$ cat config.mk
export PLATFORM = ihp-sg13g2
export DESIGN_NAME = dpram_rd_frontend_flat
export DESIGN_NICKNAME = d
export VERILOG_FILES = /design/src/rtl/dpram_rd_frontend_if.sv /design/src/rtl/dpram_rd_frontend.sv /design/src/flat_wrapper.sv
export SDC_FILE = /design/constraint.sdc
export NUM_CORES = 1
export LEC_CHECK = 0
export BUFFER_PORTS_ARGS = -buffer_cell sg13g2_buf_2
export CORE_MARGIN = 18
export CORE_UTILIZATION = 55
export CTS_CLUSTER_SIZE = 5
export DETAILED_ROUTE_END_ITERATION = 10
export PLACE_DENSITY = 0.79
export SKIP_CTS_REPAIR_TIMING = 1
export SYNTH_ARGS = -nofsm -noshare
export SYNTH_HDL_FRONTEND = slang
export SYNTH_SLANG_ARGS = --single-unit
$ cat constraint.sdc
create_clock -name CLK -period 1 [get_ports CLK]
set_input_delay 0.15 -clock CLK [delete_from_list [all_inputs] [get_ports CLK]]
set_output_delay 0.15 -clock CLK [all_outputs]
set_load 0.02 [all_outputs]
$ cat src/rtl/dpram_rd_frontend_if.sv
// Read-side bus bundle for dpram_rd_frontend: request channel, RAM read port and response channel.
// slave is the front end's view; master is the view of the request/RAM/consumer side.
interface dpram_rd_frontend_if #(
  parameter int ADDR_WIDTH = 10,
  parameter int DATA_WIDTH = 64
);
  logic                  REQ_VALID;
  logic [ADDR_WIDTH-1:0] REQ_ADDR;
  logic                  REQ_READY;
  logic                  ARVALID;
  logic [ADDR_WIDTH-1:0] ARADDR;
  logic                  RVALID;
  logic [DATA_WIDTH-1:0] RDATA;
  logic                  RESP_VALID;
  logic [DATA_WIDTH-1:0] RESP_DATA;
  logic                  RESP_READY;

  modport slave (
    input  REQ_VALID, REQ_ADDR, RVALID, RDATA, RESP_READY,
    output REQ_READY, ARVALID, ARADDR, RESP_VALID, RESP_DATA
  );

  modport master (
    output REQ_VALID, REQ_ADDR, RVALID, RDATA, RESP_READY,
    input  REQ_READY, ARVALID, ARADDR, RESP_VALID, RESP_DATA
  );
endinterface

$ cat src/rtl/dpram_rd_frontend.sv
// Credit-controlled read front end for the dual-port RAM: issues reads, buffers 1-cycle responses in a FIFO.
// Define DPRAM_RD_BYPASS_EN to forward a capture straight to the consumer when the FIFO is empty.
module dpram_rd_frontend #(
  parameter int ADDR_WIDTH = 10,
  parameter int DATA_WIDTH = 64,
  parameter int DEPTH      = 4
) (
  input  logic                         CLK,
  input  logic                         RESET,
  dpram_rd_frontend_if.slave           bus,
  output logic [$clog2(DEPTH+1)-1:0]   OUTSTANDING,
  output logic                         ERR_SPURIOUS
);
  localparam int CW = $clog2(DEPTH + 1);
  localparam int PW = $clog2(DEPTH);

  logic [CW-1:0]         outstanding_q;
  logic [CW-1:0]         occ_q;
  logic [PW-1:0]         wr_ptr_q;
  logic [PW-1:0]         rd_ptr_q;
  logic                  issued_q;
  logic                  err_q;
  logic [DATA_WIDTH-1:0] mem_q [DEPTH];

  logic                  req_ready;
  logic                  accept;
  logic                  capture;
  logic                  fifo_empty;
  logic                  resp_valid;
  logic [DATA_WIDTH-1:0] resp_data;
  logic                  consume;
  logic                  push;
  logic                  fifo_pop;

  // Stage p0: request acceptance and issue to the RAM
  always_comb begin
    req_ready  = (outstanding_q < CW'(DEPTH)) & ~RESET;
    accept     = bus.REQ_VALID & req_ready;
    capture    = bus.RVALID & issued_q;
    fifo_empty = (occ_q == '0);
    resp_valid = 1'b0;
    resp_data  = mem_q[rd_ptr_q];
    consume    = 1'b0;
    push       = 1'b0;
    fifo_pop   = 1'b0;
`ifdef DPRAM_RD_BYPASS_EN
    // An empty FIFO lets the capture reach the consumer in the same cycle.
    resp_valid = (~fifo_empty | capture) & ~RESET;
    resp_data  = fifo_empty ? bus.RDATA : mem_q[rd_ptr_q];
    consume    = resp_valid & bus.RESP_READY;
    push       = capture & ~(fifo_empty & bus.RESP_READY);
    fifo_pop   = consume & ~fifo_empty;
`else
    resp_valid = ~fifo_empty & ~RESET;
    consume    = resp_valid & bus.RESP_READY;
    push       = capture;
    fifo_pop   = consume;
`endif
  end

  assign bus.REQ_READY  = req_ready;
  assign bus.ARVALID    = accept;
  assign bus.ARADDR     = bus.REQ_ADDR;
  assign bus.RESP_VALID = resp_valid;
  assign bus.RESP_DATA  = resp_data;
  assign OUTSTANDING    = outstanding_q;
  assign ERR_SPURIOUS   = err_q;

  // Stage p1: response capture, credit and pointer bookkeeping
  always_ff @(posedge CLK) begin
    if (RESET) begin
      outstanding_q <= '0;
      occ_q         <= '0;
      wr_ptr_q      <= '0;
      rd_ptr_q      <= '0;
      issued_q      <= 1'b0;
      err_q         <= 1'b0;
    end else begin
      issued_q <= accept;
      if (bus.RVALID & ~issued_q)
        err_q <= 1'b1;
      case ({accept, consume})
        2'b10:   outstanding_q <= outstanding_q + CW'(1);
        2'b01:   outstanding_q <= outstanding_q - CW'(1);
        default: outstanding_q <= outstanding_q;
      endcase
      case ({push, fifo_pop})
        2'b10:   occ_q <= occ_q + CW'(1);
        2'b01:   occ_q <= occ_q - CW'(1);
        default: occ_q <= occ_q;
      endcase
      // DEPTH is a power of two, so the pointers wrap by natural overflow.
      if (push)
        wr_ptr_q <= wr_ptr_q + PW'(1);
      if (fifo_pop)
        rd_ptr_q <= rd_ptr_q + PW'(1);
    end
  end

  // Storage carries data only and is not reset.
  always_ff @(posedge CLK) begin
    if (push)
      mem_q[wr_ptr_q] <= bus.RDATA;
  end
endmodule

$ cat src/flat_wrapper.sv
// flat-port wrapper written by rule: the top's interface ports become plain ports
module dpram_rd_frontend_flat 
#(
  parameter int ADDR_WIDTH = 10,
  parameter int DATA_WIDTH = 64,
  parameter int DEPTH      = 4
)
  (CLK, RESET, OUTSTANDING, ERR_SPURIOUS, bus_REQ_VALID, bus_REQ_ADDR, bus_RVALID, bus_RDATA, bus_RESP_READY, bus_REQ_READY, bus_ARVALID, bus_ARADDR, bus_RESP_VALID, bus_RESP_DATA);
  dpram_rd_frontend_if #(.ADDR_WIDTH(ADDR_WIDTH), .DATA_WIDTH(DATA_WIDTH)) bus_i ();
  input  logic CLK;
  input  logic RESET;
  output logic [$clog2(DEPTH+1)-1:0] OUTSTANDING;
  output logic ERR_SPURIOUS;
  input wire logic [$bits(bus_i.REQ_VALID)-1:0] bus_REQ_VALID;
  input wire logic [$bits(bus_i.REQ_ADDR)-1:0] bus_REQ_ADDR;
  input wire logic [$bits(bus_i.RVALID)-1:0] bus_RVALID;
  input wire logic [$bits(bus_i.RDATA)-1:0] bus_RDATA;
  input wire logic [$bits(bus_i.RESP_READY)-1:0] bus_RESP_READY;
  output wire logic [$bits(bus_i.REQ_READY)-1:0] bus_REQ_READY;
  output wire logic [$bits(bus_i.ARVALID)-1:0] bus_ARVALID;
  output wire logic [$bits(bus_i.ARADDR)-1:0] bus_ARADDR;
  output wire logic [$bits(bus_i.RESP_VALID)-1:0] bus_RESP_VALID;
  output wire logic [$bits(bus_i.RESP_DATA)-1:0] bus_RESP_DATA;
  assign bus_i.REQ_VALID = bus_REQ_VALID;
  assign bus_i.REQ_ADDR = bus_REQ_ADDR;
  assign bus_i.RVALID = bus_RVALID;
  assign bus_i.RDATA = bus_RDATA;
  assign bus_i.RESP_READY = bus_RESP_READY;
  assign bus_REQ_READY = bus_i.REQ_READY;
  assign bus_ARVALID = bus_i.ARVALID;
  assign bus_ARADDR = bus_i.ARADDR;
  assign bus_RESP_VALID = bus_i.RESP_VALID;
  assign bus_RESP_DATA = bus_i.RESP_DATA;
  dpram_rd_frontend #(.ADDR_WIDTH(ADDR_WIDTH), .DATA_WIDTH(DATA_WIDTH), .DEPTH(DEPTH)) u_core (.CLK(CLK), .RESET(RESET), .bus(bus_i), .OUTSTANDING(OUTSTANDING), .ERR_SPURIOUS(ERR_SPURIOUS));
endmodule
==> After elaboration in Yosys (flattened, before gate mapping) <==
Memory sizes are Yosys's and may differ from the RTL's. A register that Yosys moved wholly into a read port is not among the register bits.
Index checks and enable logic that the tools add are counted.
{ "word_totals": {"ff_bits": 12, "latchBits": 0, "ram_bits": 256, "mem_bits_ro": 0, "inputBits": 79, "output_inout_bits": 81, "elab_cells": 36, "n_memories": 1} }
{ "memory_table": {"columns": ["name", "words", "word_bits", "read_ports", "rd_clocked_by_memory_dff", "write_ports", "line_no", "text"], "rows": [
  ["u_core.mem_q", 4, 64, 1, 1, 1, "dpram_rd_frontend.sv:23", "logic [DATA_WIDTH-1:0] mem_q [DEPTH];"]
]} }
{ "classes": {"add_sub_neg": 6, "n_mul": 0, "div_mod_pow": 0, "n_lt_le_gt_ge": 1, "eq_ne": 4, "n_shift": 0, "mux": 6, "bitwise_logic": 9, "reduce_logical": 3} }
{ "op_table": {"columns": ["operator", "n"], "rows": [
  ["3-bit case mux with 2 select lines", 2],
  ["3-bit by 1-bit adder with 3-bit output (second input constant)", 2],
  ["1-bit bitwise AND", 6],
  ["3-bit by 1-bit subtractor with 3-bit output (second input constant)", 2],
  ["2-bit by 1-bit adder with 2-bit output (second input constant)", 2],
  ["2-bit by 1-bit equality test with 1-bit output (second input constant)", 2],
  ["2-bit equality test (second input constant)", 2],
  ["2-bit 2-to-1 mux", 2],
  ["2-bit nonzero test", 2],
  ["3-bit logical NOT", 1],
  ["3-bit < comparator (second input constant)", 1],
  ["1-bit NOT", 3],
  ["1-bit 2-to-1 mux", 2]
]} }

==> Logic depth before layout (Yosys ltp) <==
Gate-level depths: netlist of the first run.
{ "depth": {"ltp_word": 6, "depth_mapped": 6, "mapped_depth_nobuf": 4} }

==> Least setup slack after synthesis of the first run <==
Ideal clock, no wire load.
{ "synth_timing": {"kind": "reg-to-output", "startpoint": "reg with a tool-made name", "endpoint": "out bus_RESP_DATA[0]", "t_arrival_ns": 0.820, "required_time_ns": 0.850, "setup_slack_ns": 0.030, "stages_incl_launch_ff": 4, "n_path_buf": 2, "path_cell_list": "dfrbpq_1 > buf_2 > buf_4 > mux4_1"} }
{ "synth_lines": {"columns": ["item", "line_no", "text"], "rows": [
  ["end, declared", "flat_wrapper.sv:23", "output wire logic [$bits(bus_i.RESP_DATA)-1:0] bus_RESP_DATA;"]
]} }

==> results by group, run 1 <==
Run status
  • Status: finished, violations left
  • Failing checks: setup timing

Synthesis
  • Yosys top cell area share: 60.07%
  • Synth top cells by count: dfrbpq_1, mux2_1, mux4_1
  • Post-Syn Area: 0.02202 sq mm
  • Post-synthesis xor/xnor area fraction: 0.4615%
  • Synthesized area per cell: 30.88 sq um
  • Largest family of logic cells by synthesized area: multiplexers
  • Multiplexer share of the synthesized area: 32.17%
  • Register bit total from synthesis: 270
  • Top cells by area in the synthesized netlist: dfrbpq_1, mux2_1, mux4_1
  • Post-synth cell types: 31
  • Synth Flop Type: dfrbpq_1
  • Post-synth top area cell: dfrbpq_1
  • Simple-gate share of the synthesized area: 1.895%
  • Most common cell in the netlist: dfrbpq_1
  • Post-synthesis compound-gate area fraction: 0.4450%
  • Synthesized instance count: 713
  • Syn. warnings: 1
  • Sequential share of the synthesized area: 60.07%

Power and ir drop
  • Power share of the combinational group: 12.2%
  • Leak: 878.8 nW
  • Reg power frac: 51.6%
  • Sw Share: 17.45%
  • Power Density: 1128 mW/mm^2
  • Clk network pwr share: 36.2%
  • Worst VDD drop: 0.02241 V
  • NetSw: 5.963 mW
  • Int Power: 28.21 mW

Worst setup path
  • Critical path arrival: 1.16 ns
  • Startpoint types: flop
  • Crit path cell chain: buf_8, buf_16, buf_16, mux4_1, buf_8
  • Crit path kind: flop to output pin
  • Critical Path RT: 0.85 ns
  • Critical path buffer and inverter count: 4
  • CP peak stage delay: 0.25 ns
  • CP endpoint kind: output pin
  • Worst Path Max Fanout: 8
  • Delay-heaviest family, CP: buffers and inverters
  • Critical-path top delay cell: mux4_1

Place
  • Placed cells: 1,149
  • Buffers on Ports: 139
  • DPL Wire Length: 27,090 um
  • Placer Congestion: 0.5188

Route
  • WL final: 37,600 um
  • DRC viols: 0
  • Vias/cell: 5.517
  • Iteration-0 DRC Markers: 204
  • Via count: 6,913
  • Drt first pass iters: 6
  • DRT antenna net count: 0
  • WL/cell: 30.01 um

Die
  • CORE AREA: 0.03925 sq mm
  • DIE WIDTH: 236.1 um
  • Die Height: 236.1 um
  • Total die area: 0.05573 sq mm
  • Row count: 52
  • IO Count: 160
  • Initial core utilization: 56.10%
  • N_taps: 0

Timing
  • RSZ-0062 raised after global routing: yes
  • Crit share post-route: 131.3%
  • Final-report setup violation count: 223
  • Final Hold Viols: 0
  • Least-Margin Pin Slew: 0.1975 ns
  • Setup TNS: -27.67 ns
  • Worst setup margin: -0.3131 ns
  • Slew Limit Headroom: 92.12%
  • Pins Over Slew Limit: 0
  • Hold slack final: 0.03114 ns
  • Post-route clock skew: 0.009692 ns
  • Final min period: 1.313 ns
  • Max-fanout violation count: 0
  • Fmax: 0.7615 GHz

Global route
  • First-pass GRT wire length: 56,040 um
  • Global route total overflow: 0
  • Largest net degree at the start of global routing: 9
  • Tot GR Track Use: 8.590%
  • Vias in the first global route: 7,824
  • Initial antenna violation count: 0

Clock network
  • Skew-Pair Late Insertion Delay: 0.32 ns
  • Root buffer cell: buf_8
  • Clock sinks: 270
  • CTS tree: built
  • Cts bufs inserted: 63
  • Longest Clk Path Bufs: 3
  • H-tree Lvls: 3
  • Clock-pin slew on the worst setup and hold paths: 0.02 ns

Finish
  • Area Growth Syn to Fin: 37.56%
  • Antenna cells: 0
  • Nets@finish: 1,332
  • FILL cells: 1,370
  • Layout cell share with drive strength beyond 1: 24.66%
  • Non-Filler Instances: 1,253

Worst hold path
  • Worst min path class: input pin to flop

Run
  • Max_cap viols: 0
## sequential cells by signal, indices dropped and copies added, names as in the netlist, named ones only
register	count
u_core.rd_ptr_q	2
u_core.occ_q	3
u_core.wr_ptr_q	2
u_core.issued_q	1
u_core.ERR_SPURIOUS	1
u_core.OUTSTANDING	3
u_core.mem_q	256
## cell type report
class | count | area, sq um | share of cell area (%)
flip-flops and latches | 270 | 13240 | 43.72
clock buffers | 65 | 2752 | 9.088
tie cells | 270 | 1960 | 6.470
multi-input cells | 379 | 7728 | 25.51
repair buffers | 262 | 4567 | 15.08
inverters | 7 | 39.92 | 0.1318
## worst register-to-register path, delay by kind of cell, from the launching register on
kind | cells | stage delay, ns
DFF | 1 | 0.19
muxes | 1 | 0.14
buffers and inverters | 3 | 0.32
and+or+nand+nor | 2 | 0.34
## logic make-up after synthesis
| family | count (synthesis) |
|---|---|
| flip-flops | 270 |
| AND/OR/NAND/NOR | 42 |
| AO/OA/AOI/OAI | 10 |
| XOR/XNOR | 7 |
| multiplexers | 320 |
| buffers and inverters | 63 |
| other | 1 |
## metal layers
metal   GRT usage [%]  vias up  wire length [um]
Metal5              0        -                 0
Metal4              0        0               192
Metal3          13.96       43             16160
Metal2          21.10     3116             21240
Metal1              -     3754                 -
## power groups by stage
stage | Combinational [mW] | Sequential (mW) | Clock, mW
global route | 4.48 | 17.7 | 12.8
global placement | 3.71 | 17.7 | 0
floorplan | 2.58 | 17.5 | 0
detailed placement | 3.78 | 17.7 | 0
CTS | 3.83 | 17.6 | 12.4
finish | 4.18 | 17.6 | 12.4
## through the flow
step                setup slack (ns)  utilization, %  area [sq um]  power, mW
floorplan                    0.03008               -         23970      20.06
global placement             -0.1891           65.54         25720      21.37
detailed placement           -0.4507           65.56         25730      21.50
CTS                          -0.8130           72.57         28480      33.87
global route                 -0.3978           77.17         30290      35.07
finish                       -0.3131           77.17         30290      34.17
## worst paths after layout
check	to	slack [ns]	depth (start not counted)	startpoint
worst min register to register	u_core.rd_ptr_q[1]	0.31	1	u_core.rd_ptr_q[1]
worst min-delay path	u_core.issued_q	0.03	2	bus_REQ_VALID
worst max-delay path	bus_RESP_DATA[26]	-0.31	5	flop
worst max register to register	u_core.mem_q[3][49]	-0.11	6	u_core.issued_q
## cells in the final DEF (no fill, tap or decap)
cell           count
tiehi            270
dfrbpq_1         262
mux2_1           256
buf_2            133
buf_16            98
mux4_1            64
buf_8             58
buf_1             35
nor2_1            11
dfrbpq_2           8
inv_1              6
a21oi_1            6
xnor2_1            6
nor3_2             5
nand3_1            5
nor2_2             2
and2_1             2
and4_1             2
o21ai_1            2
nand3b_1           2
a21o_1             2
and3_1             2
nor3_1             2
nor4_1             2
buf_4              2
nand2_2            1
inv_2              1
or2_2              1
xor2_1             1
or3_1              1
nor2b_1            1
or4_1              1
nand4_1            1
nand2b_1           1
dlygate4sd3_1      1
(Power assumes the default switching activity.)
==> inputs of run 2 (changes only) <==
Clock period 1 ns to 1.3 ns, I/O delays scaled along.
==> run 2 against run 1 <==
  * The flow still finishes with violations (setup timing)
  * Sequential cell count is the same
  * Critical path depth unchanged
  * Combinational power is 28% lower
  * Sequential power fell by 23%
  * Die area unchanged
  * Count of clock-buffer cells in the layout unchanged
  * Worst hold slack better by 0.0077 ns
  * Sequential share of layout area grew 3.2 points
  * Final cell count down 2.8%
  * First-iteration DRC count up 25%
  * Setup slack improved by 0.27 ns
  * Global-route usage barely moved
==> results by group, run 2 (synthesis gave the netlist of run 1 again) <==
Run status
  • Status: finished, violations left
  • Failing checks: setup timing

Die
  • CORE AREA: 0.03925 sq mm (unchanged)
  • IO Count: 160 (unchanged)
  • Die Height: 236.1 um (unchanged)
  • N_taps: 0 (unchanged)
  • Row count: 52 (unchanged)
  • DIE WIDTH: 236.1 um (unchanged)
  • Total die area: 0.05573 sq mm (unchanged)
  • Initial core utilization: 56.10% (unchanged)

Worst setup path
  • Critical-path top delay cell: mux4_1
  • Crit path cell chain: buf_16, buf_16, buf_2, mux4_1, buf_8
  • CP endpoint kind: output pin
  • Crit path kind: flop to output pin
  • Crit path top cell by count: buf_16
  • Critical path arrival: 1.14 ns (-0.02 ns)
  • Worst Path Max Fanout: 8 (unchanged)
  • CP peak stage delay: 0.25 ns (about the same)
  • Critical Path RT: 1.11 ns (+0.26 ns)
  • Startpoint types: flop

Timing
  • Final Hold Viols: 0 (unchanged)
  • Final-report setup violation count: 25 (-89%)
  • RSZ-0062 raised after global routing: yes
  • Slew Limit Headroom: 90.93% (-1.2 points)
  • Hold slack final: 0.03883 ns (+0.007687 ns)
  • Fmax: 0.7466 GHz
  • Max-fanout violation count: 0 (unchanged)
  • Crit share post-route: 103.0%
  • Post-route clock skew: 0.006474 ns (-0.003218 ns)
  • Least-Margin Pin Slew: 0.2275 ns (+0.02994 ns)
  • Worst setup margin: -0.03933 ns (+0.2738 ns)
  • Pins Over Slew Limit: 0 (unchanged)
  • Final min period: 1.339 ns
  • Setup TNS: -0.4304 ns (+27.24 ns)

Global route
  • Initial antenna violation count: 0 (unchanged)
  • Grt Metal4 use: 0% (unchanged)
  • GR peak layer: Metal2
  • First-pass GRT wire length: 56,000 um (about the same)
  • Metal2 Resource Use GR: 21.25% (+0.15 points)
  • Vias in the first global route: 7,774 (-0.64%)
  • Metal3 Use GR: 13.82% (-0.14 points)
  • Largest net degree at the start of global routing: 9 (unchanged)
  • Tot GR Track Use: 8.584% (about the same)
  • Global route total overflow: 0 (unchanged)

Route
  • Via count: 6,780 (-1.9%)
  • DRT antenna net count: 0 (unchanged)
  • WL final: 35,880 um (-4.6%)
  • WL/cell: 29.46 um (-1.8%)
  • Iteration-0 DRC Markers: 256 (+25%)
  • DRC viols: 0 (unchanged)
  • Vias/cell: 5.567 (+0.89%)
  • Drt first pass iters: 4 (-2)

Power and ir drop
  • NetSw: 4.455 mW (-25%)
  • Reg power frac: 52.1% (+0.5 points)
  • Final Power: 25.99 mW (-24%)
  • Leak: 941.1 nW (+7.1%)
  • Sw Share: 17.14% (-0.31 points)
  • Power share of the combinational group: 11.5% (-0.7 points)
  • Worst VDD drop: 0.008730 V (-61%)
  • Power Density: 920.8 mW/mm^2 (-18%)
  • Int Power: 21.54 mW (-24%)
  • Clk network pwr share: 36.4% (+0.2 points)

Clock network
  • Root buffer cell: buf_8
  • Clock sinks: 270 (unchanged)
  • H-tree Lvls: 3 (unchanged)
  • Longest Clk Path Bufs: 3 (unchanged)
  • Clock-pin slew on the worst setup and hold paths: 0.02 ns (about the same)
  • Cts bufs inserted: 63 (unchanged)
  • Skew-Pair Late Insertion Delay: 0.33 ns (about the same)
  • CTS tree: built

Worst hold path
  • Worst min path class: input pin to flop

Place
  • Placer Congestion: 0.5188 (unchanged)
  • Area post-placement: 0.02506 sq mm (-2.6%)
  • DPL Wire Length: 26,980 um (-0.39%)
  • Placed cells: 1,149 (unchanged)
  • Buffers on Ports: 139 (unchanged)

Finish
  • Finished layout cell area: 0.02823 sq mm (-6.8%)
  • Number of flip-flops in the largest register: 256 (unchanged)
  • Commonest non-fill, non-tap cell in the layout: tiehi
  • Most frequent cells in the layout: tiehi, dfrbpq_1, mux2_1, buf_2, mux4_1
  • Area Growth Syn to Fin: 28.21%
  • Biggest register: u_core.mem_q
  • Antenna cells: 0 (unchanged)
  • Nets@finish: 1,297 (-2.6%)
  • Non-Filler Instances: 1,218 (-2.8%)
  • Layout cell share with drive strength beyond 1: 22.00% (-2.7 points)

Run
  • Max_cap viols: 0 (unchanged)
==> run 2: cell type report <==
cell class	count	area (sq um)
Sequential cell	270	13230
Timing Repair Buffer	227	2547
Clock buffer	65	2752
Multi-Input combinational cell	379	7700
Tie cell	270	1960
Inverter	7	38.10
Fill cell	1526	11020
==> run 2: worst max-delay path, delay by kind of cell (launching register included) <==
family | cells | cell delay [ns]
mux | 1 | 0.25
flops | 1 | 0.21
buf+inv | 4 | 0.36
==> run 2: per-stage QoR <==
| step | setup slack (ns) | util [%] |
|---|---|---|
| 2_1_floorplan | 0.2851 | - |
| 3_3_place_gp | 0.09813 | 63.85 |
| 3_5_place_dp | 0.07435 | 63.85 |
| 4_1_cts | -0.1964 | 70.86 |
| 5_1_grt | -0.1093 | 71.92 |
| 6_report | -0.03933 | 71.92 |
==> run 2: power groups by stage <==
| stage | logic, mW | registers [mW] | clock network (mW) |
|---|---|---|---|
| after detailed placement | 2.85 | 13.6 | 0 |
| after global placement | 2.81 | 13.6 | 0 |
| final | 3.00 | 13.5 | 9.45 |
| after global routing | 3.24 | 13.7 | 9.85 |
| after CTS | 2.88 | 13.6 | 9.54 |
| after floorplan | 1.99 | 13.4 | 0 |
==> run 2: worst paths after layout <==
kind | depth (start not counted) | from | slack (ns) | endpoint
max | 5 | flop | -0.04 | bus_RESP_DATA[2]
min | 2 | RESET | 0.04 | u_core.OUTSTANDING[1]
max reg2reg | 5 | u_core.wr_ptr_q[0] | 0.11 | u_core.mem_q[1][22]
min reg2reg | 1 | u_core.rd_ptr_q[1] | 0.30 | flop
==> run 2: layer usage <==
| metal | routed length [um] | part of all wire, % |
|---|---|---|
| Metal3 | 15990 | 45 |
| Metal2 | 19710 | 55 |
| Metal5 | 6 | 0.017 |
| Metal4 | 174 | 0.48 |
==> inputs of run 3 (changes only) <==
Settings changed: CORE_UTILIZATION 55 to 40, PLACE_DENSITY 0.79 to 0.6.
==> run 3 against run 2 <==
  * The flow still finishes with violations (setup timing)
  * Non-clock buffer count fell by 2
  * Die area rose by 31%
  * Fmax rose by 1.4%
  * Design area barely moved
  * Core utilization fell by 20 points
  * Sequential cell count unchanged
  * Sequential power hardly changed
  * Via count fell by 2.3%
  * Final cell count down 0.16%
  * Register-to-register slack improved by 0.05 ns
  * Setup slack better by 0.019 ns
  * Clock power increased by 0.8%
==> results by group, run 3 (synthesis gave the netlist of run 1 again) <==
Route
  • Iteration-0 DRC Markers: 163 (-36%)
  • WL final: 36,080 um (+0.54%)
  • Via count: 6,625 (-2.3%)
  • WL/cell: 29.67 um (+0.71%)
  • DRC viols: 0 (unchanged)
  • DRT antenna net count: 0 (unchanged)
  • Drt first pass iters: 4 (unchanged)
  • Vias/cell: 5.448 (-2.1%)

Die
  • IO Count: 160 (unchanged)
  • Initial core utilization: 40.77% (-15 points)
  • N_taps: 0 (unchanged)
  • DIE WIDTH: 270.6 um (+15%)
  • CORE AREA: 0.05401 sq mm (+38%)
  • Total die area: 0.07323 sq mm (+31%)
  • Die Height: 270.6 um (+15%)
  • Row count: 61 (+17%)

Run status
  • Failing checks: setup timing
  • Status: finished, violations left

Finish
  • FILL cells: 2,801 (+84%)
  • Nets@finish: 1,295 (-0.15%)
  • Util after Layout: 52.22% (-20 points)
  • Area Growth Syn to Fin: 28.09% (about the same)
  • Finished layout cell area: 0.02820 sq mm (about the same)
  • Antenna cells: 0 (unchanged)
  • Layout cell share with drive strength beyond 1: 21.71% (-0.29 points)
  • Most frequent cells in the layout: tiehi, dfrbpq_1, mux2_1, buf_2, mux4_1
  • Commonest non-fill, non-tap cell in the layout: tiehi
  • Biggest register: u_core.mem_q
  • Number of flip-flops in the largest register: 256 (unchanged)

Global route
  • Largest net degree at the start of global routing: 9 (unchanged)
  • Global route total overflow: 0 (unchanged)
  • Initial antenna violation count: 0 (unchanged)
  • First-pass GRT wire length: 55,500 um (-0.89%)
  • Tot GR Track Use: 6.497% (-2.1 points)
  • Vias in the first global route: 7,719 (-0.71%)

Timing
  • Final-report setup violation count: 8 (-68%)
  • Final min period: 1.321 ns (-0.01850 ns)
  • Pins Over Slew Limit: 0 (unchanged)
  • Final Hold Viols: 0 (unchanged)
  • Hold slack final: 0.07520 ns (+0.03637 ns)
  • Slew Limit Headroom: 91.17% (+0.24 points)
  • Post-route clock skew: 0.01045 ns (+0.003976 ns)
  • Max-fanout violation count: 0 (unchanged)
  • Least-Margin Pin Slew: 0.2214 ns (-0.006046 ns)
  • Worst setup margin: -0.02082 ns (+0.01851 ns)
  • Fmax: 0.7571 GHz (+1.4%)
  • RSZ-0062 raised after global routing: yes
  • Crit share post-route: 101.6% (-1.4 points)

Clock network
  • Root buffer cell: buf_8
  • Skew-Pair Late Insertion Delay: 0.33 ns (about the same)
  • H-tree Lvls: 3 (unchanged)
  • Cts bufs inserted: 63 (unchanged)
  • CTS tree: built
  • Longest Clk Path Bufs: 3 (unchanged)
  • Clock-pin slew on the worst setup and hold paths: 0.02 ns (about the same)
  • Clock sinks: 270 (unchanged)

Worst hold path
  • Min-delay src: bus_REQ_VALID
  • Worst min path class: input pin to flop

Worst setup path
  • Critical R2R Launch: u_core.wr_ptr_q[0]
  • Critical-path top delay cell: mux4_1
  • Critical path buffer and inverter count: 3 (-1)
  • Delay-heaviest family, CP: buffers and inverters
  • CP peak stage delay: 0.26 ns (about the same)
  • CP endpoint kind: output pin
  • Startpoint types: flop
  • Critical Path RT: 1.11 ns (about the same)
  • Critical path arrival: 1.13 ns (about the same)
  • Crit path cell chain: buf_8, buf_16, mux4_1, buf_2
  • Worst Path Max Fanout: 8 (unchanged)
  • Crit path kind: flop to output pin

Power and ir drop
  • Power Density: 919.7 mW/mm^2 (-0.12%)
  • Worst VDD drop: 0.01231 V (+41%)
  • Leak: 1841 nW (+96%)

Place
  • Buffers on Ports: 139 (unchanged)
  • Placer Congestion: 0.4941 (-4.8%)
  • Pre-CTS setup slack: 0.09867 ns (+0.02432 ns)
  • DPL Wire Length: 27,060 um (+0.29%)
  • Area post-placement: 0.02514 sq mm (+0.33%)

Run
  • Max_cap viols: 0 (unchanged)
-- run 3: cell count changes in the layout (fill, tap and decap cells not counted), sizes merged --
cell | before | now
buf | 292 | 290
-- run 3: per-stage QoR --
| stage | power [mW] | TNS, ns | instances |
|---|---|---|---|
| floorplan | 15.43 | 0 | 982 |
| global placement | 16.46 | 0 | 1149 |
| detailed placement | 16.48 | 0 | 1149 |
| CTS | 26.08 | -8.939 | 1214 |
| global route | 26.80 | -4.207 | 1216 |
| finish | 25.94 | -0.08580 | 1216 |
-- run 3: power breakdown --
part / total, mW / switching, mW / internal [mW]
Clock: 9.53 / 2.82 / 6.70
Sequential: 13.5 / 0.455 / 13.1
Combinational: 2.89 / 1.19 / 1.70
Total: 25.9 / 4.47 / 21.5
-- run 3: metal layers --
layer / share of wire (%) / track usage (%) / routed length, um / vias to the layer above
Metal1: - / - / - / 3687
Metal2: 52 / 14.69 / 18730 / 2928
Metal3: 48 / 11.56 / 17300 / 10
Metal4: 0.12 / 0 / 43 / 0
Metal5: 0 / 0 / 0 / -
-- run 3: worst reg2reg max path: stages (launching register included) --
cell      delay [ns]
dfrbpq_1        0.23
nand3_1         0.15
nor2_1          0.10
buf_2           0.13
buf_8           0.10
buf_4           0.13
mux2_1          0.17
-- run 3: path summary, 6_finish.rpt --
| path | endpoint | slack (ns) | cells after the start |
|---|---|---|---|
| worst max-delay path | bus_RESP_DATA[42] | -0.02 | 4 |
| worst min-delay path | u_core.issued_q | 0.08 | 2 |
| worst max register to register | u_core.mem_q[1][14] | 0.16 | 6 |
| worst min register to register | u_core.ERR_SPURIOUS | 0.30 | 2 |
-- run 3: cell type report --
cell class	instances	area, sq um	share of cell area, %
flip-flops and latches	270	13230	46.91
multi-input cells	379	7700	27.30
clock buffers	65	2752	9.759
repair buffers	225	2522	8.942
tie cells	270	1960	6.948
inverters	7	38.10	0.1351
